This run uses the ASAP7 PDK with modified .lib files. The gates' delay, capacitance and power values were changed, so the results differ from those of the original ASAP7. The other PDK files (.lef, .gds, wire RC) are unchanged.

[src/rtl/lcd_ctrl_if.sv]
// CPU-side store/status port of the LCD write controller.
interface lcd_ctrl_if;
  logic        wr_i;
  logic [31:0] wr_data_i;
  logic [31:0] status_o;

  modport master (output wr_i, output wr_data_i, input  status_o);
  modport slave  (input  wr_i, input  wr_data_i, output status_o);
endinterface

[src/rtl/lcd_ctrl.sv]
// HD44780-class LCD write controller: command FIFO replayed onto the pins with setup/EN/hold/exec timing.
// Optional power-up init sequence enabled with `define LCD_INIT_EN.
module lcd_ctrl #(
  parameter int DEPTH       = 4,
  parameter int T_SETUP_CYC = 4,
  parameter int T_EN_CYC    = 25,
  parameter int T_HOLD_CYC  = 2,
  parameter int T_EXEC_CYC  = 1850,
  parameter int T_LONG_CYC  = 76000,
  parameter int T_PWRUP_CYC = 2000000
) (
  input  logic       clk_i,
  input  logic       rst_ni,
  lcd_ctrl_if.slave  bus,
  output logic       lcd_on_o,
  output logic       lcd_rs_o,
  output logic       lcd_rw_o,
  output logic       lcd_en_o,
  output logic [7:0] lcd_data_o
);

  localparam int           AW       = $clog2(DEPTH);
  localparam logic [AW:0]  FULL_CNT = (AW+1)'(DEPTH);

  typedef enum logic [2:0] {
    S_IDLE, S_SETUP, S_PULSE, S_HOLD, S_EXEC
`ifdef LCD_INIT_EN
    , S_PWRUP
`endif
  } state_t;

  typedef struct packed {
    logic       rs;
    logic [7:0] data;
  } cmd_t;

  state_t        r_state, w_state_nxt;
  logic [31:0]   r_cnt, w_cnt_nxt;
  cmd_t          r_mem [DEPTH];
  logic [AW-1:0] r_wptr, r_rptr;
  logic [AW:0]   r_count;
  logic          r_ovf, r_on, r_rs;
  logic [7:0]    r_data;
  logic [31:0]   r_status;

  logic          w_cmd_wr, w_full, w_push, w_pop, w_drop, w_busy, w_long, w_ld;
  cmd_t          w_ld_cmd, w_wr_cmd;
  logic          w_unused_wr_bits;

`ifdef LCD_INIT_EN
  logic          r_init, w_init_nxt;
  logic [1:0]    r_idx, w_idx_nxt;

  function automatic logic [7:0] init_cmd(input logic [1:0] idx);
    case (idx)
      2'd0:    init_cmd = 8'h38;
      2'd1:    init_cmd = 8'h0C;
      2'd2:    init_cmd = 8'h01;
      default: init_cmd = 8'h06;
    endcase
  endfunction
`endif

  assign w_unused_wr_bits = ^{bus.wr_data_i[29:10], bus.wr_data_i[8]};

  assign w_wr_cmd = '{rs: bus.wr_data_i[9], data: bus.wr_data_i[7:0]};
  assign w_cmd_wr = bus.wr_i & ~bus.wr_data_i[30];
  assign w_full   = (r_count == FULL_CNT);
  // A full queue still accepts a push when the head leaves in the same cycle.
  assign w_push   = w_cmd_wr & (~w_full | w_pop);
  assign w_drop   = w_cmd_wr & w_full & ~w_pop;
  assign w_busy   = (r_state != S_IDLE) | (r_count != '0);
  // Only 0x01 (clear display) takes the long execution wait.
  assign w_long   = ~r_rs & (r_data[7:1] == 7'd0) & (r_data != 8'd0);

  always_comb begin
    w_state_nxt = r_state;
    w_cnt_nxt   = (r_cnt == '0) ? '0 : r_cnt - 32'd1;
    w_pop       = 1'b0;
    w_ld        = 1'b0;
    w_ld_cmd    = r_mem[r_rptr];
`ifdef LCD_INIT_EN
    w_init_nxt  = r_init;
    w_idx_nxt   = r_idx;
`endif
    unique case (r_state)
      S_IDLE: if (r_count != '0) begin
        w_pop       = 1'b1;
        w_ld        = 1'b1;
        w_state_nxt = S_SETUP;
        w_cnt_nxt   = 32'(T_SETUP_CYC - 1);
      end
      S_SETUP: if (r_cnt == '0) begin
        w_state_nxt = S_PULSE;
        w_cnt_nxt   = 32'(T_EN_CYC - 1);
      end
      S_PULSE: if (r_cnt == '0) begin
        w_state_nxt = S_HOLD;
        w_cnt_nxt   = 32'(T_HOLD_CYC - 1);
      end
      S_HOLD: if (r_cnt == '0) begin
        w_state_nxt = S_EXEC;
        w_cnt_nxt   = w_long ? 32'(T_LONG_CYC - 1) : 32'(T_EXEC_CYC - 1);
      end
      S_EXEC: if (r_cnt == '0) begin
`ifdef LCD_INIT_EN
        if (r_init && r_idx != 2'd3) begin
          w_idx_nxt   = r_idx + 2'd1;
          w_ld        = 1'b1;
          w_ld_cmd    = '{rs: 1'b0, data: init_cmd(r_idx + 2'd1)};
          w_state_nxt = S_SETUP;
          w_cnt_nxt   = 32'(T_SETUP_CYC - 1);
        end else begin
          w_init_nxt  = 1'b0;
          w_state_nxt = S_IDLE;
        end
`else
        w_state_nxt = S_IDLE;
`endif
      end
`ifdef LCD_INIT_EN
      S_PWRUP: if (r_cnt == '0) begin
        w_ld        = 1'b1;
        w_ld_cmd    = '{rs: 1'b0, data: init_cmd(2'd0)};
        w_state_nxt = S_SETUP;
        w_cnt_nxt   = 32'(T_SETUP_CYC - 1);
      end
`endif
      default: w_state_nxt = S_IDLE;
    endcase
  end

  always_ff @(posedge clk_i or negedge rst_ni) begin
    if (!rst_ni) begin
`ifdef LCD_INIT_EN
      r_state <= S_PWRUP;
      r_cnt   <= 32'(T_PWRUP_CYC - 1);
      r_init  <= 1'b1;
      r_idx   <= 2'd0;
`else
      r_state <= S_IDLE;
      r_cnt   <= '0;
`endif
      r_wptr   <= '0;
      r_rptr   <= '0;
      r_count  <= '0;
      r_ovf    <= 1'b0;
      r_on     <= 1'b0;
      r_rs     <= 1'b0;
      r_data   <= 8'd0;
      r_status <= '0;
    end else begin
      r_state <= w_state_nxt;
      r_cnt   <= w_cnt_nxt;
`ifdef LCD_INIT_EN
      r_init  <= w_init_nxt;
      r_idx   <= w_idx_nxt;
`endif
      if (bus.wr_i) r_on <= bus.wr_data_i[31];
      if (bus.wr_i && bus.wr_data_i[30]) r_ovf <= 1'b0;
      else if (w_drop)                   r_ovf <= 1'b1;
      if (w_push) r_wptr <= r_wptr + 1'b1;
      if (w_pop)  r_rptr <= r_rptr + 1'b1;
      case ({w_push, w_pop})
        2'b10:   r_count <= r_count + 1'b1;
        2'b01:   r_count <= r_count - 1'b1;
        default: r_count <= r_count;
      endcase
      if (w_ld) begin
        r_rs   <= w_ld_cmd.rs;
        r_data <= w_ld_cmd.data;
      end
      // Count field is 4 bits wide; at DEPTH=16 a full queue reads 0 there, full bit still set.
      r_status <= {24'd0, 4'(r_count), 1'b0, r_ovf, w_full, w_busy};
    end
  end

  always_ff @(posedge clk_i) begin
    if (w_push) r_mem[r_wptr] <= w_wr_cmd;
  end

  assign bus.status_o = r_status;
  assign lcd_on_o     = r_on;
  assign lcd_rs_o     = r_rs;
  assign lcd_rw_o     = 1'b0;
  assign lcd_en_o     = (r_state == S_PULSE);
  assign lcd_data_o   = r_data;

endmodule

[src/flat_wrapper.sv]
// flat-port wrapper written by rule: the top's interface ports become plain ports
module lcd_ctrl_flat 
#(
  parameter int DEPTH       = 4,
  parameter int T_SETUP_CYC = 4,
  parameter int T_EN_CYC    = 25,
  parameter int T_HOLD_CYC  = 2,
  parameter int T_EXEC_CYC  = 1850,
  parameter int T_LONG_CYC  = 76000,
  parameter int T_PWRUP_CYC = 2000000
)
  (clk_i, rst_ni, lcd_on_o, lcd_rs_o, lcd_rw_o, lcd_en_o, lcd_data_o, bus_wr_i, bus_wr_data_i, bus_status_o);
  lcd_ctrl_if bus_i ();
  input  logic clk_i;
  input  logic rst_ni;
  output logic lcd_on_o;
  output logic lcd_rs_o;
  output logic lcd_rw_o;
  output logic lcd_en_o;
  output logic [7:0] lcd_data_o;
  input wire logic [$bits(bus_i.wr_i)-1:0] bus_wr_i;
  input wire logic [$bits(bus_i.wr_data_i)-1:0] bus_wr_data_i;
  output wire logic [$bits(bus_i.status_o)-1:0] bus_status_o;
  assign bus_i.wr_i = bus_wr_i;
  assign bus_i.wr_data_i = bus_wr_data_i;
  assign bus_status_o = bus_i.status_o;
  lcd_ctrl #(.DEPTH(DEPTH), .T_SETUP_CYC(T_SETUP_CYC), .T_EN_CYC(T_EN_CYC), .T_HOLD_CYC(T_HOLD_CYC), .T_EXEC_CYC(T_EXEC_CYC), .T_LONG_CYC(T_LONG_CYC), .T_PWRUP_CYC(T_PWRUP_CYC)) u_core (.clk_i(clk_i), .rst_ni(rst_ni), .bus(bus_i), .lcd_on_o(lcd_on_o), .lcd_rs_o(lcd_rs_o), .lcd_rw_o(lcd_rw_o), .lcd_en_o(lcd_en_o), .lcd_data_o(lcd_data_o));
endmodule
[config.mk]
export PLATFORM = asap7
export DESIGN_NAME = lcd_ctrl_flat
export DESIGN_NICKNAME = d
export VERILOG_FILES = /design/src/rtl/lcd_ctrl_if.sv /design/src/rtl/lcd_ctrl.sv /design/src/flat_wrapper.sv
export SDC_FILE = /design/constraint.sdc
export NUM_CORES = 1
export LEC_CHECK = 0
export BUFFER_PORTS_ARGS = -buffer_cell BUFx2_ASAP7_75t_R
export CORE_AREA = 1 1 18.8 14.6
export CORNER = WC
export DETAILED_ROUTE_END_ITERATION = 6
export DIE_AREA = 0 0 19.8 15.6
export GPL_ROUTABILITY_DRIVEN = 1
export GPL_TIMING_DRIVEN = 0
export HOLD_SLACK_MARGIN = 5.0
export PLACE_DENSITY = 0.52
export SYNTH_ARGS = -nofsm -noshare
export SYNTH_HDL_FRONTEND = slang
export SYNTH_SLANG_ARGS = --single-unit
export TNS_END_PERCENT = 20
export WC_NLDM_LIB_FILES = /design/modified/asap7sc7p5t_AO_RVT_SS_nldm_211120.lib /design/modified/asap7sc7p5t_INVBUF_RVT_SS_nldm_220122.lib /design/modified/asap7sc7p5t_OA_RVT_SS_nldm_211120.lib /design/modified/asap7sc7p5t_SIMPLE_RVT_SS_nldm_211120.lib /design/modified/asap7sc7p5t_SEQ_RVT_SS_nldm_220123.lib
[constraint.sdc]
# times in ps, capacitances in fF
create_clock -name clk_i -period 520 [get_ports clk_i]
set_input_delay 26 -clock clk_i [delete_from_list [all_inputs] [get_ports clk_i]]
set_output_delay 26 -clock clk_i [all_outputs]
set_load 0.5 [all_outputs]
[asap7_excerpts/config.mk]
# From asap7/config.mk (excerpt)
# A value set with ?= is a default, which the design's own settings replace.
export DONT_USE_CELLS          = *x1p*_ASAP7* *xp*_ASAP7*
export DONT_USE_CELLS          += SDF* ICG*
export MIN_ROUTING_LAYER       ?= M2
export MIN_CLK_ROUTING_LAYER   ?= M4
export MAX_ROUTING_LAYER       ?= M7
[asap7_excerpts/tech.lef]
# From asap7/lef/asap7_tech_1x_201209.lef (excerpt)
LAYER M1
  TYPE ROUTING ;
  DIRECTION VERTICAL ;
  PITCH 0.036 ;
  WIDTH 0.018 ;
END M1
LAYER M2
  TYPE ROUTING ;
  DIRECTION HORIZONTAL ;
  WIDTH 0.018 ;
  PITCH 0.045 0.036 ;
END M2
LAYER M3
  TYPE ROUTING ;
  DIRECTION VERTICAL ;
  PITCH 0.036 ;
  WIDTH 0.018 ;
END M3
LAYER M4
  TYPE ROUTING ;
  DIRECTION HORIZONTAL ;
  PITCH 0.048 ;
  WIDTH 0.024 ;
END M4
LAYER M5
  TYPE ROUTING ;
  DIRECTION VERTICAL ;
  PITCH 0.048 ;
  WIDTH 0.024 ;
END M5
LAYER M6
  TYPE ROUTING ;
  DIRECTION HORIZONTAL ;
  PITCH 0.064 ;
  WIDTH 0.032 ;
END M6
LAYER M7
  TYPE ROUTING ;
  DIRECTION VERTICAL ;
  PITCH 0.064 ;
  WIDTH 0.032 ;
  TYPE ROUTING ;
  DIRECTION VERTICAL ;
END M7
# From asap7/lef/asap7sc7p5t_28_R_1x_220121a.lef (excerpt)
SITE asap7sc7p5t
  CLASS CORE ;
  SIZE 0.054 BY 0.270 ;
END asap7sc7p5t
[asap7_excerpts/setRC.tcl]
# From asap7/setRC.tcl (excerpt)
# kohm/um and fF/um, for estimates until the routed wires are extracted.
set_layer_rc -layer M2 -resistance 4.62311E-02 -capacitance 1.84542E-01
set_layer_rc -layer M3 -resistance 3.63251E-02 -capacitance 1.53955E-01
set_layer_rc -layer M4 -resistance 2.03083E-02 -capacitance 1.89434E-01
set_layer_rc -layer M5 -resistance 1.93005E-02 -capacitance 1.71593E-01
set_layer_rc -layer M6 -resistance 1.18619E-02 -capacitance 1.76146E-01
set_layer_rc -layer M7 -resistance 1.25311E-02 -capacitance 1.47030E-01
set_wire_rc -signal -resistance 3.23151E-02 -capacitance 1.73323E-01
set_wire_rc -clock -resistance 5.13971E-02 -capacitance 1.44549E-01
[asap7_excerpts/modified/cells.lib]
/* Modified .lib (not the original ASAP7 values) */
/* Excerpt of the modified library that the flow read. It holds, for a selection of cell families,
   the type with the most total area after synthesis (run 1). It also covers part of the worst setup
   path after synthesis (run 1). Delay tables are given for some arcs of that path, cut to the rows
   and columns near its slews and loads. Where several tables fit an arc's edges, the slowest sets
   its delay; tables that set no delay on this path are left out. Further tables are examples, with
   their first few index points only. All files have the units and conditions of the first. Other
   cells, attributes and tables are omitted. */
/* /design/modified/asap7sc7p5t_AO_RVT_SS_nldm_211120.lib (modified) */
library (asap7sc7p5t_AO_RVT_SS_nldm_211120) {
  delay_model : table_lookup;
  capacitive_load_unit (1,ff);
  leakage_power_unit : "1pW";
  time_unit : "1ps";
  voltage_unit : "1V";
  input_threshold_pct_fall : 50;
  input_threshold_pct_rise : 50;
  nom_voltage : 0.63;
  output_threshold_pct_fall : 50;
  output_threshold_pct_rise : 50;
  slew_lower_threshold_pct_fall : 10;
  slew_lower_threshold_pct_rise : 10;
  slew_upper_threshold_pct_fall : 90;
  slew_upper_threshold_pct_rise : 90;
  lu_table_template (delay_template_7x7_x1) {
    variable_1 : input_net_transition;
    variable_2 : total_output_net_capacitance;
  }
  cell (AOI21x1_ASAP7_75t_R) {
    area : 0.11664;
    leakage_power () {
      value : 1392.75;
    }
    pin (Y) {
      direction : output;
      function : "(!A1 * !B) + (!A2 * !B)";
      timing () {
        related_pin : "A1";
        timing_sense : negative_unate;
        timing_type : combinational;
        cell_rise (delay_template_7x7_x1) {
          index_1 ("5, 10");
          index_2 ("0.36, 0.72");
          values ( \
            "9.39471, 11.3121", \
            "10.3221, 12.2534" \
          );
        }
      }
    }
    pin (A1) {
      direction : input;
      capacitance : 1.34858;
    }
    pin (A2) {
      direction : input;
      capacitance : 1.15981;
    }
    pin (B) {
      direction : input;
      capacitance : 1.39692;
    }
  }
}
/* /design/modified/asap7sc7p5t_INVBUF_RVT_SS_nldm_220122.lib (modified) */
library (asap7sc7p5t_INVBUF_RVT_SS_nldm_211120) {
  lu_table_template (delay_template_7x7_x1) {
    variable_1 : input_net_transition;
    variable_2 : total_output_net_capacitance;
  }
  cell (BUFx12f_ASAP7_75t_R) {
    area : 0.26244;
    pin (Y) {
      direction : output;
      function : "A";
      timing () {
        related_pin : "A";
        timing_sense : positive_unate;
        timing_type : combinational;
        cell_fall (delay_template_7x7_x1) {
          index_1 ("5, 10, 20");
          index_2 ("5.76, 11.52, 23.04");
          values ( \
            "17.5319, 20.1154, 24.3955", \
            "18.869, 21.4371, 25.7789", \
            "21.5039, 24.0797, 28.3743" \
          );
        }
      }
    }
    pin (A) {
      direction : input;
      capacitance : 2.71974;
    }
  }
  cell (BUFx2_ASAP7_75t_R) {
    area : 0.0729;
    leakage_power () {
      value : 792.078;
    }
    pin (Y) {
      direction : output;
      function : "A";
    }
    pin (A) {
      direction : input;
      capacitance : 0.633125;
    }
  }
  cell (INVx1_ASAP7_75t_R) {
    area : 0.04374;
    leakage_power () {
      value : 572.798;
    }
    pin (Y) {
      direction : output;
      function : "!A";
      timing () {
        related_pin : "A";
        timing_sense : negative_unate;
        timing_type : combinational;
        cell_rise (delay_template_7x7_x1) {
          index_1 ("5, 10, 20");
          index_2 ("0.72, 1.44, 2.88");
          values ( \
            "7.84946, 11.5524, 18.8642", \
            "9.24735, 12.9758, 20.296", \
            "12.0159, 15.8228, 23.1593" \
          );
        }
      }
    }
    pin (A) {
      direction : input;
      capacitance : 0.763971;
    }
  }
}
/* /design/modified/asap7sc7p5t_OA_RVT_SS_nldm_211120.lib (modified) */
library (asap7sc7p5t_OA_RVT_SS_nldm_211120) {
  lu_table_template (delay_template_7x7_x1) {
    variable_1 : input_net_transition;
    variable_2 : total_output_net_capacitance;
  }
  power_lut_template (power_template_7x7_x1) {
    variable_1 : input_transition_time;
    variable_2 : total_output_net_capacitance;
  }
  cell (OA21x2_ASAP7_75t_R) {
    area : 0.10206;
    leakage_power () {
      value : 1023.23;
    }
    pin (Y) {
      direction : output;
      function : "(A1 * B) + (A2 * B)";
      timing () {
        related_pin : "B";
        timing_sense : positive_unate;
        timing_type : combinational;
        when : "(A1 * !A2)";
        cell_rise (delay_template_7x7_x1) {
          index_1 ("20, 40");
          index_2 ("1.44, 2.88");
          values ( \
            "34.8856, 40.6215", \
            "39.7856, 45.5181" \
          );
        }
      }
      internal_power () {
        related_pin : "B";
        when : "(!A1 * A2)";
        rise_power (power_template_7x7_x1) {
          index_1 ("5, 10, 20");
          index_2 ("1.44, 2.88, 5.76");
          values ( \
            "0.220246, 0.229922, 0.238936", \
            "0.217165, 0.226499, 0.235669", \
            "0.21196, 0.220413, 0.22957" \
          );
        }
      }
    }
    pin (A1) {
      direction : input;
      capacitance : 0.487355;
    }
    pin (A2) {
      direction : input;
      capacitance : 0.515778;
    }
    pin (B) {
      direction : input;
      capacitance : 0.505028;
    }
  }
}
/* /design/modified/asap7sc7p5t_SIMPLE_RVT_SS_nldm_211120.lib (modified) */
library (asap7sc7p5t_SIMPLE_RVT_SS_nldm_211120) {
  lu_table_template (delay_template_7x7_x1) {
    variable_1 : input_net_transition;
    variable_2 : total_output_net_capacitance;
  }
  power_lut_template (power_template_7x7_x1) {
    variable_1 : input_transition_time;
    variable_2 : total_output_net_capacitance;
  }
  cell (AND2x2_ASAP7_75t_R) {
    area : 0.08748;
    leakage_power () {
      value : 1784.18;
    }
    pin (Y) {
      direction : output;
      function : "(A * B)";
    }
    pin (A) {
      direction : input;
      capacitance : 0.420646;
    }
    pin (B) {
      direction : input;
      capacitance : 0.460965;
    }
  }
  cell (AND4x2_ASAP7_75t_R) {
    area : 0.11664;
    pin (Y) {
      direction : output;
      function : "(A * B * C * D)";
      timing () {
        related_pin : "D";
        timing_sense : positive_unate;
        timing_type : combinational;
        cell_fall (delay_template_7x7_x1) {
          index_1 ("40, 80");
          index_2 ("1.44, 2.88");
          values ( \
            "29.8408, 33.2194", \
            "38.3812, 41.9561" \
          );
        }
      }
    }
    pin (A) {
      direction : input;
      capacitance : 0.518803;
    }
    pin (B) {
      direction : input;
      capacitance : 0.479536;
    }
    pin (C) {
      direction : input;
      capacitance : 0.476125;
    }
    pin (D) {
      direction : input;
      capacitance : 0.492738;
    }
  }
  cell (NAND2x1_ASAP7_75t_R) {
    area : 0.08748;
    leakage_power () {
      value : 744.527;
    }
    pin (Y) {
      direction : output;
      function : "(!A) + (!B)";
    }
    pin (A) {
      direction : input;
      capacitance : 0.961895;
    }
    pin (B) {
      direction : input;
      capacitance : 0.961422;
    }
  }
  cell (NAND2x2_ASAP7_75t_R) {
    area : 0.1458;
    pin (Y) {
      direction : output;
      function : "(!A) + (!B)";
      timing () {
        related_pin : "B";
        timing_sense : negative_unate;
        timing_type : combinational;
        cell_rise (delay_template_7x7_x1) {
          index_1 ("5, 10, 20");
          index_2 ("1.44, 2.88");
          values ( \
            "15.9424, 22.1793", \
            "18.0757, 24.3686", \
            "22.4871, 28.5699" \
          );
        }
      }
    }
    pin (A) {
      direction : input;
      capacitance : 1.86287;
    }
    pin (B) {
      direction : input;
      capacitance : 1.98739;
    }
  }
  cell (NOR2x1_ASAP7_75t_R) {
    area : 0.08748;
    leakage_power () {
      value : 1054.97;
    }
    pin (Y) {
      direction : output;
      function : "(!A * !B)";
      timing () {
        related_pin : "A";
        timing_sense : negative_unate;
        timing_type : combinational;
        cell_rise (delay_template_7x7_x1) {
          index_1 ("5, 10, 20");
          index_2 ("0.72, 1.44");
          values ( \
            "14.6419, 19.5245", \
            "16.3556, 21.2745", \
            "19.3223, 24.2779" \
          );
        }
      }
    }
    pin (A) {
      direction : input;
      capacitance : 1.25047;
    }
    pin (B) {
      direction : input;
      capacitance : 1.27102;
    }
  }
  cell (OR4x1_ASAP7_75t_R) {
    area : 0.10206;
    leakage_power () {
      value : 754.053;
    }
    pin (Y) {
      direction : output;
      function : "(A) + (B) + (C) + (D)";
      timing () {
        related_pin : "C";
        timing_sense : positive_unate;
        timing_type : combinational;
        cell_fall (delay_template_7x7_x1) {
          index_1 ("10, 20");
          index_2 ("0.72, 1.44");
          values ( \
            "55.1267, 61.2515", \
            "56.9396, 63.0574" \
          );
        }
      }
    }
    pin (A) {
      direction : input;
      capacitance : 0.559528;
    }
    pin (B) {
      direction : input;
      capacitance : 0.514979;
    }
    pin (C) {
      direction : input;
      capacitance : 0.510912;
    }
    pin (D) {
      direction : input;
      capacitance : 0.530195;
    }
  }
  cell (TIEHIx1_ASAP7_75t_R) {
    area : 0.04374;
    leakage_power () {
      value : 0.552975;
    }
    pin (H) {
      direction : output;
      function : "1";
    }
  }
  cell (XNOR2x2_ASAP7_75t_R) {
    area : 0.16038;
    leakage_power () {
      value : 2525.57;
    }
    pin (Y) {
      direction : output;
      function : "(A * B) + (!A * !B)";
      timing () {
        related_pin : "A";
        timing_sense : positive_unate;
        timing_type : combinational;
        when : "B";
        cell_rise (delay_template_7x7_x1) {
          index_1 ("5, 10");
          index_2 ("1.44, 2.88");
          values ( \
            "30.9369, 36.6463", \
            "32.2208, 37.9322" \
          );
        }
      }
      internal_power () {
        related_pin : "B";
        when : "!A";
        rise_power (power_template_7x7_x1) {
          index_1 ("5, 10");
          index_2 ("1.44, 2.88, 5.76");
          values ( \
            "0.409905, 0.415754, 0.421415", \
            "0.406155, 0.41188, 0.417563" \
          );
        }
      }
    }
    pin (A) {
      direction : input;
      capacitance : 0.884147;
    }
    pin (B) {
      direction : input;
      capacitance : 0.841615;
    }
  }
}
/* /design/modified/asap7sc7p5t_SEQ_RVT_SS_nldm_220123.lib (modified) */
library (asap7sc7p5t_SEQ_RVT_SS_nldm_220123) {
  lu_table_template (delay_template_7x7) {
    variable_1 : input_net_transition;
    variable_2 : total_output_net_capacitance;
  }
  power_lut_template (passive_power_template_7x1) {
    variable_1 : input_transition_time;
  }
  cell (DFFASRHQNx1_ASAP7_75t_R) {
    area : 0.37908;
    leakage_power () {
      value : 3203.51;
    }
    pin (QN) {
      direction : output;
      function : "IQN";
      timing () {
        related_pin : "CLK";
        timing_sense : non_unate;
        timing_type : rising_edge;
        cell_rise (delay_template_7x7) {
          index_1 ("5, 10");
          index_2 ("5.76, 11.52, 23.04");
          values ( \
            "89.5042, 118.599, 174.284", \
            "90.8932, 119.99, 175.677" \
          );
        }
      }
    }
    pin (CLK) {
      direction : input;
      capacitance : 0.629274;
      internal_power () {
        when : "(!D * !RESETN * !SETN * !QN)";
        rise_power (passive_power_template_7x1) {
          index_1 ("5, 10, 20");
          values ( \
            "0.4118, 0.40875, 0.40392" \
          );
        }
      }
    }
    pin (D) {
      direction : input;
      capacitance : 0.765326;
    }
    pin (RESETN) {
      direction : input;
      capacitance : 1.02084;
    }
    pin (SETN) {
      direction : input;
      capacitance : 1.48829;
    }
    ff (IQN,IQNN) {
      clear : "!SETN";
      clocked_on : "CLK";
      next_state : "!D";
      preset : "!RESETN";
    }
  }
}
# results with the modified .lib
Word-level counts from Yosys, hierarchy flattened --
Memory sizes are Yosys's and may differ from the RTL's. A register that Yosys moved wholly into a read port is not among the register bits. Index checks and enable logic that the tools add are counted.
Word-level totals: bits in registers 50, bits in writable memories 36, bits of input ports 35, output and inout bits 44, word-level logic and storage cells 69, memories kept 1
Memories:
- u_core.r_mem | depth 4, width 9, read ports 1, clocked after memory_dff 1, wr ports 1, RTL line lcd_ctrl.sv:39 | cmd_t r_mem [DEPTH];
Cells by class: $add $sub $neg 5, eq/ne operators 12, multiplexer cells 20, bitwise gates (word level) 12, reductions and logical operators 11
Operators by type and width (count):
- two-way mux 32 bit | 5
- case mux 32 bit (4 select lines) | 1
- logical NOT 32 bit | 1
- subtractor 32 x 1 -> 32 bit, second input constant | 1
- two-way mux 17 bit | 1
- two-way mux 3 bit | 5
- case mux 3 bit (5 select lines) | 1
- inequality test 2 x 1 -> 1 bit, second input constant | 5
- nonzero test 8 bit | 1
- logical NOT 7 bit | 1
- bitwise AND 1 bit | 6
- equality test 3 x 2 -> 1 bit, second input constant | 2
- equality test 3 bit, second input constant | 2
- two-way mux 1 bit | 6
- case mux 3 bit (2 select lines) | 1
- nonzero test 3 bit | 2
- AND reduction 5 bit | 1
- adder 2 x 1 -> 2 bit, second input constant | 2
- NOT 1 bit | 4
- nonzero test 2 bit | 2
- adder 3 x 1 -> 3 bit, second input constant | 1
- equality test 3 x 1 -> 1 bit, second input constant | 1
- logical NOT 3 bit | 1
- subtractor 3 x 1 -> 3 bit, second input constant | 1
- 5 further kinds | 6

Depth between registers and ports, before layout --
Gate-level depths: netlist (run 1).
depth after elaboration 7, depth in mapped cells 8

Worst setup path before layout (run 1) --
No wires, ideal clock.
kind reg2reg, from register u_core.r_state[1], to memory u_core.r_mem[3][7] in the netlist's numbering, library setup time 21.5 ps, arrival time 346.1 ps, data required time 498.5 ps, path slack 152.5 ps, stages on the path, launching flop included 9, period minus slack after synthesis 367.5 ps, cells stage by stage DFFASRHQNx1 NAND3x2 AND4x2 BUFx6f OR4x1 BUFx6f BUFx12f NAND2x2 OA21x2
On the way: longest elaborated chain between the ends 6
RTL lines:
- start, declared | RTL line lcd_ctrl.sv:37 | state_t r_state, w_state_nxt;
- start signal, assigned | RTL line lcd_ctrl.sv:153 | r_state <= w_state_nxt;
- logical NOT 3 bit | RTL line lcd_ctrl.sv:86 | unique case (r_state)
- two-way mux 1 bit | RTL line lcd_ctrl.sv:86
- bitwise OR 1 bit | RTL line lcd_ctrl.sv:70 | assign w_push = w_cmd_wr & (~w_full | w_pop);
- bitwise AND 1 bit | RTL line lcd_ctrl.sv:70
- two-way mux 1 bit | RTL line lcd_ctrl.sv:179 | if (w_push) r_mem[r_wptr] <= w_wr_cmd;
- two-way mux 1 bit (not written as such) | RTL line lcd_ctrl.sv:179
- end, declared | RTL line lcd_ctrl.sv:39
Every way passes these cells.

Worst setup path after layout (run 1) --
from register u_core.r_state[1], to memory u_core.r_mem[1][3] in the netlist's numbering
The elaborated chain is that of the path after synthesis.

Use of the excerpt's cells after synthesis (run 1) --
Cells by type:
- DFFASRHQNx1 | count 59, area of all instances 22.366 µm²
- OA21x2 | count 45, area of all instances 4.593 µm²
- XNOR2x2 | count 28, area of all instances 4.491 µm²
- NAND2x1 | count 47, area of all instances 4.112 µm²
- AND2x2 | count 35, area of all instances 3.062 µm²
- BUFx2 | count 37, area of all instances 2.697 µm²
- AOI21x1 | count 17, area of all instances 1.983 µm²
- INVx1 | count 39, area of all instances 1.706 µm²
- BUFx12f | count 4, area of all instances 1.050 µm²
- NAND2x2 | count 5, area of all instances 0.729 µm²
- OR4x1 | count 4, area of all instances 0.408 µm²
- AND4x2 | count 3, area of all instances 0.350 µm²
- NOR2x1 | count 4, area of all instances 0.350 µm²
- TIEHIx1 | count 1, area of all instances 0.044 µm²
- types not in the excerpt (25) | count 148, area of all instances 22.482 µm²
- all cells | count 476, area of all instances 70.421 µm²

Worst setup path after synthesis (run 1), arc by arc --
No wires, ideal clock.
Launch: kind reg2reg, launch clock arrival 0.0 ps
Arc by arc:
- DFFASRHQNx1 | arc CLK to QN, edges rise to rise, slew at the input 0.0 ps, fanout 6, load capacitance 6.73 fF, cell delay 93.0 ps
- NAND3x2 | arc A to Y, edges rise to fall, slew at the input 85.4 ps, fanout 5, load capacitance 3.22 fF, cell delay 39.3 ps
- AND4x2 | arc D to Y, edges fall to fall, slew at the input 48.9 ps, fanout 1, load capacitance 1.40 fF, cell delay 31.6 ps
- BUFx6f | arc A to Y, edges fall to fall, slew at the input 11.4 ps, fanout 8, load capacitance 5.81 fF, cell delay 21.6 ps
- OR4x1 | arc C to Y, edges fall to fall, slew at the input 12.7 ps, fanout 1, load capacitance 1.40 fF, cell delay 61.4 ps
- BUFx6f | arc A to Y, edges fall to fall, slew at the input 29.0 ps, fanout 9, load capacitance 10.41 fF, cell delay 29.5 ps
- BUFx12f | arc A to Y, edges fall to fall, slew at the input 18.4 ps, fanout 10, load capacitance 6.62 fF, cell delay 21.5 ps
- NAND2x2 | arc B to Y, edges fall to rise, slew at the input 10.0 ps, fanout 1, load capacitance 0.51 fF, cell delay 14.0 ps
- OA21x2 | arc B to Y, edges rise to rise, slew at the input 28.2 ps, fanout 1, load capacitance 0.76 fF, cell delay 34.2 ps
End of the path: arrival time 346.1 ps, data required time 498.5 ps, path slack 152.5 ps

# results with the modified .lib
==> results of run 1 <==
placed cells by master, fill, tap and decap left out, drive strengths merged, types with 27 or more instances in the layout:
cell type	synthesis	routed
NAND2	52	52
TIEHI	1	59
XNOR2	28	28
AND2	36	36
BUF	47	116
INV	40	43
OA21	45	45
DFFASRHQN	59	59
DFFHQN	36	36
AND4	33	33
TIELO	1	27
what timing repair did:
action,CTS,global route
hold buffers,28,0
endpoints found under the hold margin,97,0
gates resized for setup,0,0
worst min-delay path by stage:
stage,slack [ps],from,to,depth (start not counted)
after floorplan,5,rst_ni,u_core.bus.status_o[0],0
after global placement,56,u_core.r_ovf,u_core.bus.status_o[2],1
after detailed placement,33,rst_ni,u_core.r_cnt[26],1
after CTS,13,bus_wr_i,u_core.r_ovf,4
after global routing,10,bus_wr_i,u_core.r_ovf,4
final,14,bus_wr_i,u_core.r_ovf,4
state kept, by name (all words and copies together), names as in the netlist:
name / count
u_core.r_mem: 36
u_core.r_state: 3
u_core.lcd_on_o: 1
u_core.r_rptr: 2
u_core.r_wptr: 2
u_core.r_ovf: 1
u_core.r_count: 3
u_core.r_cnt: 32
u_core.lcd_data_o: 8
u_core.lcd_rs_o: 1
u_core.bus.status_o: 6
routing by layer:
metal  GRT usage (%)  vias up
M3              11.2      173
M5              1.13        0
M7                 0        -
M1                 -     1803
M6                 0        0
M4              1.95       50
M2              11.4     2487
cell families (layout without fill, tap and decap cells):
logic type | Yosys count | in the layout | synth area share [%]
other cells | 2 | 86 | 0.124
compound gates | 102 | 102 | 15.4
flops | 95 | 95 | 46.7
buf+inv | 87 | 163 | 8.99
simple gates | 162 | 162 | 22.4
xor+xnor | 28 | 28 | 6.38
layout make-up:
cell class | instances | area (µm²) | share of cell area (%)
Sequential cell | 95 | 32.9 | 38.9
Tie cell | 86 | 3.76 | 4.46
Multi-Input combinational cell | 292 | 31.1 | 36.9
Tap cell | 100 | 2.92 | 3.45
Clock inverter | 7 | 1.62 | 1.92
Timing Repair Buffer | 60 | 4.88 | 5.78
Inverter | 40 | 1.76 | 2.09
Clock buffer | 9 | 0.919 | 1.09
Buffer | 47 | 4.56 | 5.40
power by group:
part / leakage (nW) / total, mW / switching (mW) / internal, mW
clock: 18.8 / 0.140 / 0.0894 / 0.0508
combinational: 454 / 0.211 / 0.0639 / 0.147
sequential: 202 / 0.458 / 0.0369 / 0.421
total: 675 / 0.809 / 0.190 / 0.618
cells in the mapped netlist:
master,instances
AND3x4,1
OR2x2,4
AO22x1,1
OA211x2,10
AO32x1,1
NOR2x1,4
OAI21x1,2
TIELOx1,1
XNOR2x2,28
NAND3x1,1
NAND3x2,1
AOI21x1,17
OR4x1,4
NOR3x1,1
INVx2,1
AND2x2,35
OR4x2,1
AND5x1,5
AND4x1,30
DFFHQNx1,36
BUFx2,37
OA22x2,1
OR3x1,1
OR2x4,1
INVx1,39
NAND2x2,5
AO221x1,4
AND2x4,1
TIEHIx1,1
AOI211x1,1
BUFx12f,4
AND4x2,3
BUFx3,1
NAND2x1,47
OA21x2,45
BUFx6f,5
AO21x1,20
DFFASRHQNx1,59
AND3x1,17
metrics by stage:
stage	std cells	hold slack, ps	instance area, µm²	total power [mW]
after CTS	736	12.7	84.4	0.812
after global routing	736	10.3	84.4	0.828
after detailed placement	692	33.3	79.9	0.675
after global placement	690	56.1	79.2	0.672
final	736	14.1	84.4	0.809
after floorplan	560	4.81	74.1	0.647
worst max-delay path, stage by stage (launching register included):
cell         delay (ps)
DFFASRHQNx1         107
NAND3x2              46
AND4x2               34
BUFx6f               22
OR4x1                63
BUFx6f               29
BUFx12f              24
NAND2x2              16
OA21x2               34
==> flow_summary.ini, run 1 <==
[place]
dp_slack_ps = 127
dp_hpwl_um = 955
place_congestion = 0.528
io_buffers = 30

[critical_path]
arrival_ps = 465
cp_max_fo = 10
path_class = flop to flop
reg2reg_setup_slack_ps = 117
worst_r2r_endpoint = u_core.r_mem[1][3]
crit_start = u_core.r_state[1]
worst_setup_path_start_kind = flop
r2r_start = u_core.r_state[1]
required_ps = 582
critPathCaptureType = flop
critical_path.endpoint = u_core.r_mem[1][3]
reg2reg_depth = 8

[sta]
final-setup-viol-count = 0
fmax_mhz = 2480
rsz0062_at_grt = false
setup_slack_ps = 117
period_needed_ps = 403
clock_skew_ps = 9.14
drv_slew = 0
slew_headroom_pct = 68.4
hold_viol = 0
tightest_slew_ps = 101
fin_crit_sh_pct = 77.6
setup_tns_ps = 0

[logic_synthesis]
yosys_warnings = 1
ys_seq_elements = 95
synth_area_leaders = DFFASRHQNx1 (32%), DFFHQNx1 (15%), OA21x2 (6.5%)
ys_seq_area_share_pct = 46.7
yosys.cell_types.count = 39
synth_top_area_share_pct = 31.8
synth_top_cell_by_area = DFFASRHQNx1
syn_avg_cell_area_um2 = 0.148
syn_area_um2 = 70.4
syn_inst = 476

[grt]
grt_usage_pct = 5.28
grt_pass1_wl_um = 2100
grt_max_degree = 29
grt_pass1_vias = 4379
grt_overflow = 0

[clock_network]
cts_max_path_buffers = 2
cts-root-buf = BUFx4
postCtsSetupBuffers = 0
h-tree-depth = 3
clk_pin_slew_ps = 46
cts_sinks = 95
numCtsBuffers = 9
cts_tree = done
clock_latency_ps = 81

[detailed_routing]
drtAntennaViolNets = 0
wl_m2_um = 521
top_layer = M5
via_count = 4513
drc = 0
drt_iter0_markers = 124
wl_m4_um = 75
vias_per_cell = 6.13
drtPass1Iterations = 2
routedWlPerCell_um = 1.76
routed_wl_um = 1300
wl_m3_um = 661

[floorplanning]
dieArea_um2 = 309
ios = 79
num_rows = 50
die_y_um = 15.6
initial_core_util_pct = 29.4
fp.dieW_um = 19.8
fp.coreArea_um2 = 240

[final_layout]
layout.nets = 666
drive_above_1_share_pct = 40.9
diodes = 0
area_growth_pct = 19.9
final_util_pct = 35.2
nFillCells = 1129

[run]
drv_cap = 0

[hold_path]
hp-class = input port to flop

[pwr]
ir_drop_uv = 2540
p_leak_nw = 675
power_density_nw_per_um2 = 9580

[status]
status = completed
Power figures use the tool's default switching activity.
==> run 2, diff against run 1 <==
--- a/config.mk
+++ b/config.mk
@@ -13,7 +13,7 @@
 export GPL_ROUTABILITY_DRIVEN = 1
 export GPL_TIMING_DRIVEN = 0
 export HOLD_SLACK_MARGIN = 5.0
-export PLACE_DENSITY = 0.52
+export PLACE_DENSITY = 0.53
 export SYNTH_ARGS = -nofsm -noshare
 export SYNTH_HDL_FRONTEND = slang
 export SYNTH_SLANG_ARGS = --single-unit
==> constraint.sdc (replaced) <==
# times in ps, capacitances in fF
create_clock -name clk_i -period 350 [get_ports clk_i]
set_input_delay 17.5 -clock clk_i [delete_from_list [all_inputs] [get_ports clk_i]]
set_output_delay 17.5 -clock clk_i [all_outputs]
set_load 0.5 [all_outputs]
# results with the modified .lib
==> flow_summary.ini, run 2 (synthesized netlist as in run 1, its figures left out) <==
[grt]
grt_pass1_vias = 4439
m4_usage_pct = 1.95
grt_use_m3_pct = 11.0
grt_max_degree = 30
grt_pass1_wl_um = 2150
grt_util_m2_pct = 12.2
grt_usage_pct = 5.41
grt_busiest_layer = M2
grt_overflow = 0

[sta]
tightest_slew_ps = 95.2
setup_tns_ps = 0
hold_ws_ps = 11.6
rsz0062_at_grt = true
final-setup-viol-count = 0
fin_crit_sh_pct = 98.4
drv_slew = 0
slew_headroom_pct = 70.3
setup_slack_ps = 5.62
fmax_mhz = 2900
clock_skew_ps = 8.03
hold_viol = 0
period_needed_ps = 344

[pwr]
p_clk_share_pct = 16.5
p_leak_nw = 694
power_density_nw_per_um2 = 13800
p_switching_uw = 275
p_seq_share_pct = 57.0
p_int_uw = 915
netSwitchingFraction_pct = 23.1
finalPower_mw = 1.19
power_frac_comb_pct = 26.5
ir_drop_uv = 3720

[status]
status = completed

[place]
dp_hpwl_um = 961
place_congestion = 0.527
io_buffers = 30
dp_cells = 692
dp_slack_ps = -50.7

[final_layout]
mostFrequentLayoutCells = BUFx2 (115), DFFASRHQNx1 (59), TIEHIx1 (59)
multiInputGateArea_um2 = 31.8
largest_register_ffs = 36
layoutNonFillerInstCount = 760
layout.nets = 690
final_common_cell = BUFx2
layout.area.seq_um2 = 32.9
drive_above_1_share_pct = 44.4
area_growth_pct = 22.3
diodes = 0
nFillCells = 1135
regMostFlops = u_core.r_mem

[critical_path]
cp_max_fo = 10
required_ps = 411
critPathCaptureType = flop
path_class = flop to flop
arrival_ps = 405
worst_setup_path_start_kind = flop

[detailed_routing]
drtAntennaViolNets = 0
drtPass1Iterations = 4
drt_iter0_markers = 102
drc = 0
routed_wl_um = 1320
routedWlPerCell_um = 1.73
vias_per_cell = 6.07
via_count = 4612

[floorplanning]
fp.coreArea_um2 = 240
fp.dieW_um = 19.8
ios = 79
dieArea_um2 = 309
die_y_um = 15.6
initial_core_util_pct = 29.4
num_rows = 50

[clock_network]
clock_latency_ps = 79
numCtsBuffers = 9
clk_pin_slew_ps = 46
cts-root-buf = BUFx4
cts_max_path_buffers = 2
cts_sinks = 95
h-tree-depth = 3
cts_tree = done

[run]
drv_cap = 0

[hold_path]
hp-class = input port to flop
[run 2: cell count changes in the layout (fill, tap and decap cells not counted), sizes merged]
cell     delta
BUF        +24
CKINVDC     -2
INV         +2
[run 2: layout make-up]
cell class              count  area share (%)
flip-flops and latches     95            38.2
multi-input cells         292            36.9
repair buffers             86            7.92
plain buffers              45            4.86
tie cells                  86            4.37
well taps                 100            3.39
inverters                  40            2.05
clock inverters             7            1.34
clock buffers               9            1.07
[run 2: what timing repair did]
action	in CTS	in global routing
pin swaps	4	5
cloned	1	0
setup endpoints to repair	79	42
hold endpoints to repair	97	0
resized for setup	7	5
setup buffers	15	9
hold buffers	29	0
[run 2: worst max-delay path, cell delays in order (launching register included)]
cell,delay [ps]
DFFASRHQNx1,89
NAND3x2,52
AND4x2,62
OR4x1,35
BUFx6f,27
BUFx12f,23
OA21x2,31
[run 2: final timing paths]
check                                       start                endpoint  slack, ps  cells past startpoint
worst max register to register  u_core.r_state[2]      u_core.r_mem[1][0]          6                      6
min in group asynchronous                  rst_ni        u_core.r_cnt[19]         12                      5
worst min-delay path             bus_wr_data_i[3]      u_core.r_mem[0][3]         12                      4
worst max-delay path            u_core.r_state[2]      u_core.r_mem[1][0]          6                      6
max in group asynchronous                  rst_ni        u_core.r_cnt[28]        254                      6
worst min register to register       u_core.r_ovf  u_core.bus.status_o[2]         55                      1
[run 2: power groups by stage]
stage	Combinational, mW	Sequential [mW]	Clock, mW
after detailed placement	0.305	0.698	0
after global placement	0.301	0.697	0
final	0.315	0.678	0.197
after CTS	0.309	0.681	0.202
after global routing	0.329	0.683	0.210
after floorplan	0.269	0.692	0
[run 2: per-layer routing]
layer	wire length, µm	up-vias
M1	-	1850
M2	555	2559
M3	652	152
M4	69	51
M5	38	0
M6	0	0
M7	0	-
[run 2: stage by stage]
stage / util [%] / area (µm²)
2_1_floorplan: - / 74.1
3_3_place_gp: 33.0 / 79.2
3_5_place_dp: 33.3 / 79.8
4_1_cts: 35.6 / 85.4
5_1_grt: 35.9 / 86.1
6_report: 35.9 / 86.1
==> run 3, diff against run 2 <==
--- a/config.mk
+++ b/config.mk
@@ -5,15 +5,17 @@
 export SDC_FILE = /design/constraint.sdc
 export NUM_CORES = 1
 export LEC_CHECK = 0
+export ABC_AREA = 1
 export BUFFER_PORTS_ARGS = -buffer_cell BUFx2_ASAP7_75t_R
-export CORE_AREA = 1 1 18.8 14.6
+export CORE_AREA = 1 1 19.4 15.1
 export CORNER = WC
 export DETAILED_ROUTE_END_ITERATION = 6
-export DIE_AREA = 0 0 19.8 15.6
+export DIE_AREA = 0 0 20.4 16.1
 export GPL_ROUTABILITY_DRIVEN = 1
 export GPL_TIMING_DRIVEN = 0
 export HOLD_SLACK_MARGIN = 5.0
 export PLACE_DENSITY = 0.53
+export SETUP_SLACK_MARGIN = 40.0
 export SYNTH_ARGS = -nofsm -noshare
 export SYNTH_HDL_FRONTEND = slang
 export SYNTH_SLANG_ARGS = --single-unit
# results with the modified .lib
==> flow_summary.ini, run 3 <==
[status]
status = completed

[detailed_routing]
drt_iter0_markers = 102
drtPass1Iterations = 4
vias_per_cell = 5.84
routed_wl_um = 1510
routedWlPerCell_um = 1.67
drtAntennaViolNets = 0
via_count = 5281
drc = 0

[critical_path]
cp_max_fo = 7
critPathCaptureType = flop
cp_top_family = simple AND/OR/NAND/NOR gates
required_ps = 407
crit_path_cell_trace = AND2x2 > AND2x4 > AND2x4 > AND2x4 > AND2x4 > BUFx12f > NOR2x2 > BUFx6f > BUFx6f > OA21x2
arrival_ps = 398
worst_setup_path_start_kind = flop
max_stage_delay_ps = 85
crit_buf_inv = 3
crit_top_cell = AND2x4
reg2reg_setup_slack_ps = 9
path_class = flop to flop
slowest_stage = DFFASRHQNx1

[floorplanning]
initial_core_util_pct = 29.8
dieArea_um2 = 328
fp.coreArea_um2 = 253
ios = 79
num_rows = 51
die_y_um = 16.1
fp.dieW_um = 20.4

[clock_network]
clock_latency_ps = 82
clk_pin_slew_ps = 52
cts_sinks = 95
cts-root-buf = BUFx4
cts_max_path_buffers = 2
h-tree-depth = 3
numCtsBuffers = 9
cts_tree = done

[final_layout]
largest_register_ffs = 36
layout.nets = 832
final_common_cell = BUFx2
diodes = 0
regMostFlops = u_core.r_mem
mostFrequentLayoutCells = BUFx2 (155), AO21x1 (75), AND2x2 (66)
area_growth_pct = 29.9
drive_above_1_share_pct = 43.0

[sta]
clock_skew_ps = 10.1
drv_slew = 0
setup_tns_ps = 0
setup_slack_ps = 8.86
rsz0062_at_grt = true
tightest_slew_ps = 88.3
fmax_mhz = 2930
slew_headroom_pct = 72.4
period_needed_ps = 341
fin_crit_sh_pct = 97.5
hold_viol = 0
final-setup-viol-count = 0

[logic_synthesis]
syn_inst = 563
ys_seq_area_share_pct = 43.7
async_flop_share_pct = 62.1
yosys_warnings = 1
syn_avg_cell_area_um2 = 0.134
synthMostInstantiatedCell = AND2x2
syn_area_um2 = 75.2
ys.flop_type = DFFASRHQNx1
synth_top_cell_by_area = DFFASRHQNx1
synth_area_leaders = DFFASRHQNx1 (30%), DFFHQNx1 (14%), AND2x2 (9.1%)
synth_top_area_share_pct = 29.7
yosys-top-cells-count = AND2x2 (78), AO21x1 (75), INVx1 (61), DFFASRHQNx1 (59), NOR2x1 (48)
ys_seq_elements = 95
yosys.cell_types.count = 31

[place]
io_buffers = 30
place_congestion = 0.530
dp_slack_ps = -29.9
dp_hpwl_um = 1040

[grt]
grt_overflow = 0
grt_pass1_wl_um = 2460
grt_usage_pct = 5.79
grt_max_degree = 30
grt_pass1_vias = 5202

[pwr]
p_leak_nw = 914
ir_drop_uv = 3400
power_density_nw_per_um2 = 12600
finalPower_mw = 1.23

[hold_path]
hp-class = input port to asynchronous set/reset pin

[run]
drv_cap = 0
run 3: cell type report:
class,instances,area [µm²]
sequential,95,32.9
inverter,64,2.92
tie,86,3.76
clock buffer,9,0.919
fill,1217,155
buffer,46,4.61
tap,102,2.97
multi-input combinational,356,36.2
clock inverter,7,2.00
timing repair buffer,139,11.4
run 3: tightest hold or removal path: stages:
cell and delay, ps:
BUFx2 14, BUFx2 17, BUFx2 17, BUFx3 15, BUFx2 16, BUFx2 30
run 3: path summary, 6_finish.rpt:
check / start / to / cells past startpoint
worst max-delay path: u_core.r_cnt[20] / u_core.r_cnt[12] / 10
worst min-delay path: rst_ni / u_core.r_cnt[31] / 6
worst max register to register: u_core.r_cnt[20] / u_core.r_cnt[12] / 10
worst min register to register: u_core.r_ovf / u_core.bus.status_o[2] / 1
max in group asynchronous: rst_ni / u_core.r_wptr[1] / 7
min in group clk_i: bus_wr_data_i[31] / u_core.lcd_on_o / 5
run 3: cell families after synthesis:
logic type	Yosys count	share of synthesized area, %
xor gates and xnor gates	19	4.05
DFF	95	43.7
other	2	0.116
and+or+nand+nor	196	23.6
AOI/OAI and AO/OA	141	19.3
buffers and inverters	110	9.27
run 3: power by group:
group / switching, mW / total, mW / internal [mW]
registers: 0.0503 / 0.681 / 0.631
logic: 0.120 / 0.326 / 0.204
clock network: 0.145 / 0.226 / 0.0803
total: 0.316 / 1.23 / 0.915
run 3: through the flow:
stage | utilization, % | instance area, µm² | hold WS (ps) | std cells
2_1_floorplan | - | 79.0 | -3.69 | 647
3_3_place_gp | 33.3 | 84.1 | 52.6 | 779
3_5_place_dp | 33.5 | 84.8 | 17.0 | 781
4_1_cts | 38.2 | 96.6 | 7.22 | 894
5_1_grt | 38.7 | 97.7 | 5.33 | 904
6_report | 38.7 | 97.7 | 8.32 | 904
run 3: routing by layer:
metal	track usage, %	wire length (µm)
M2	12.8	618
M3	12.1	762
M4	1.70	86
M5	1.42	42
M6	0	0
M7	0	0
run 3: what timing repair did:
item / CTS / global route
endpoints found under the hold margin: 97 / 0
setup buffers: 55 / 10
pin swaps: 9 / 13
hold buffers: 40 / 0
gates resized for setup: 20 / 7
setup endpoints to repair: 85 / 85
gates cloned: 2 / 0
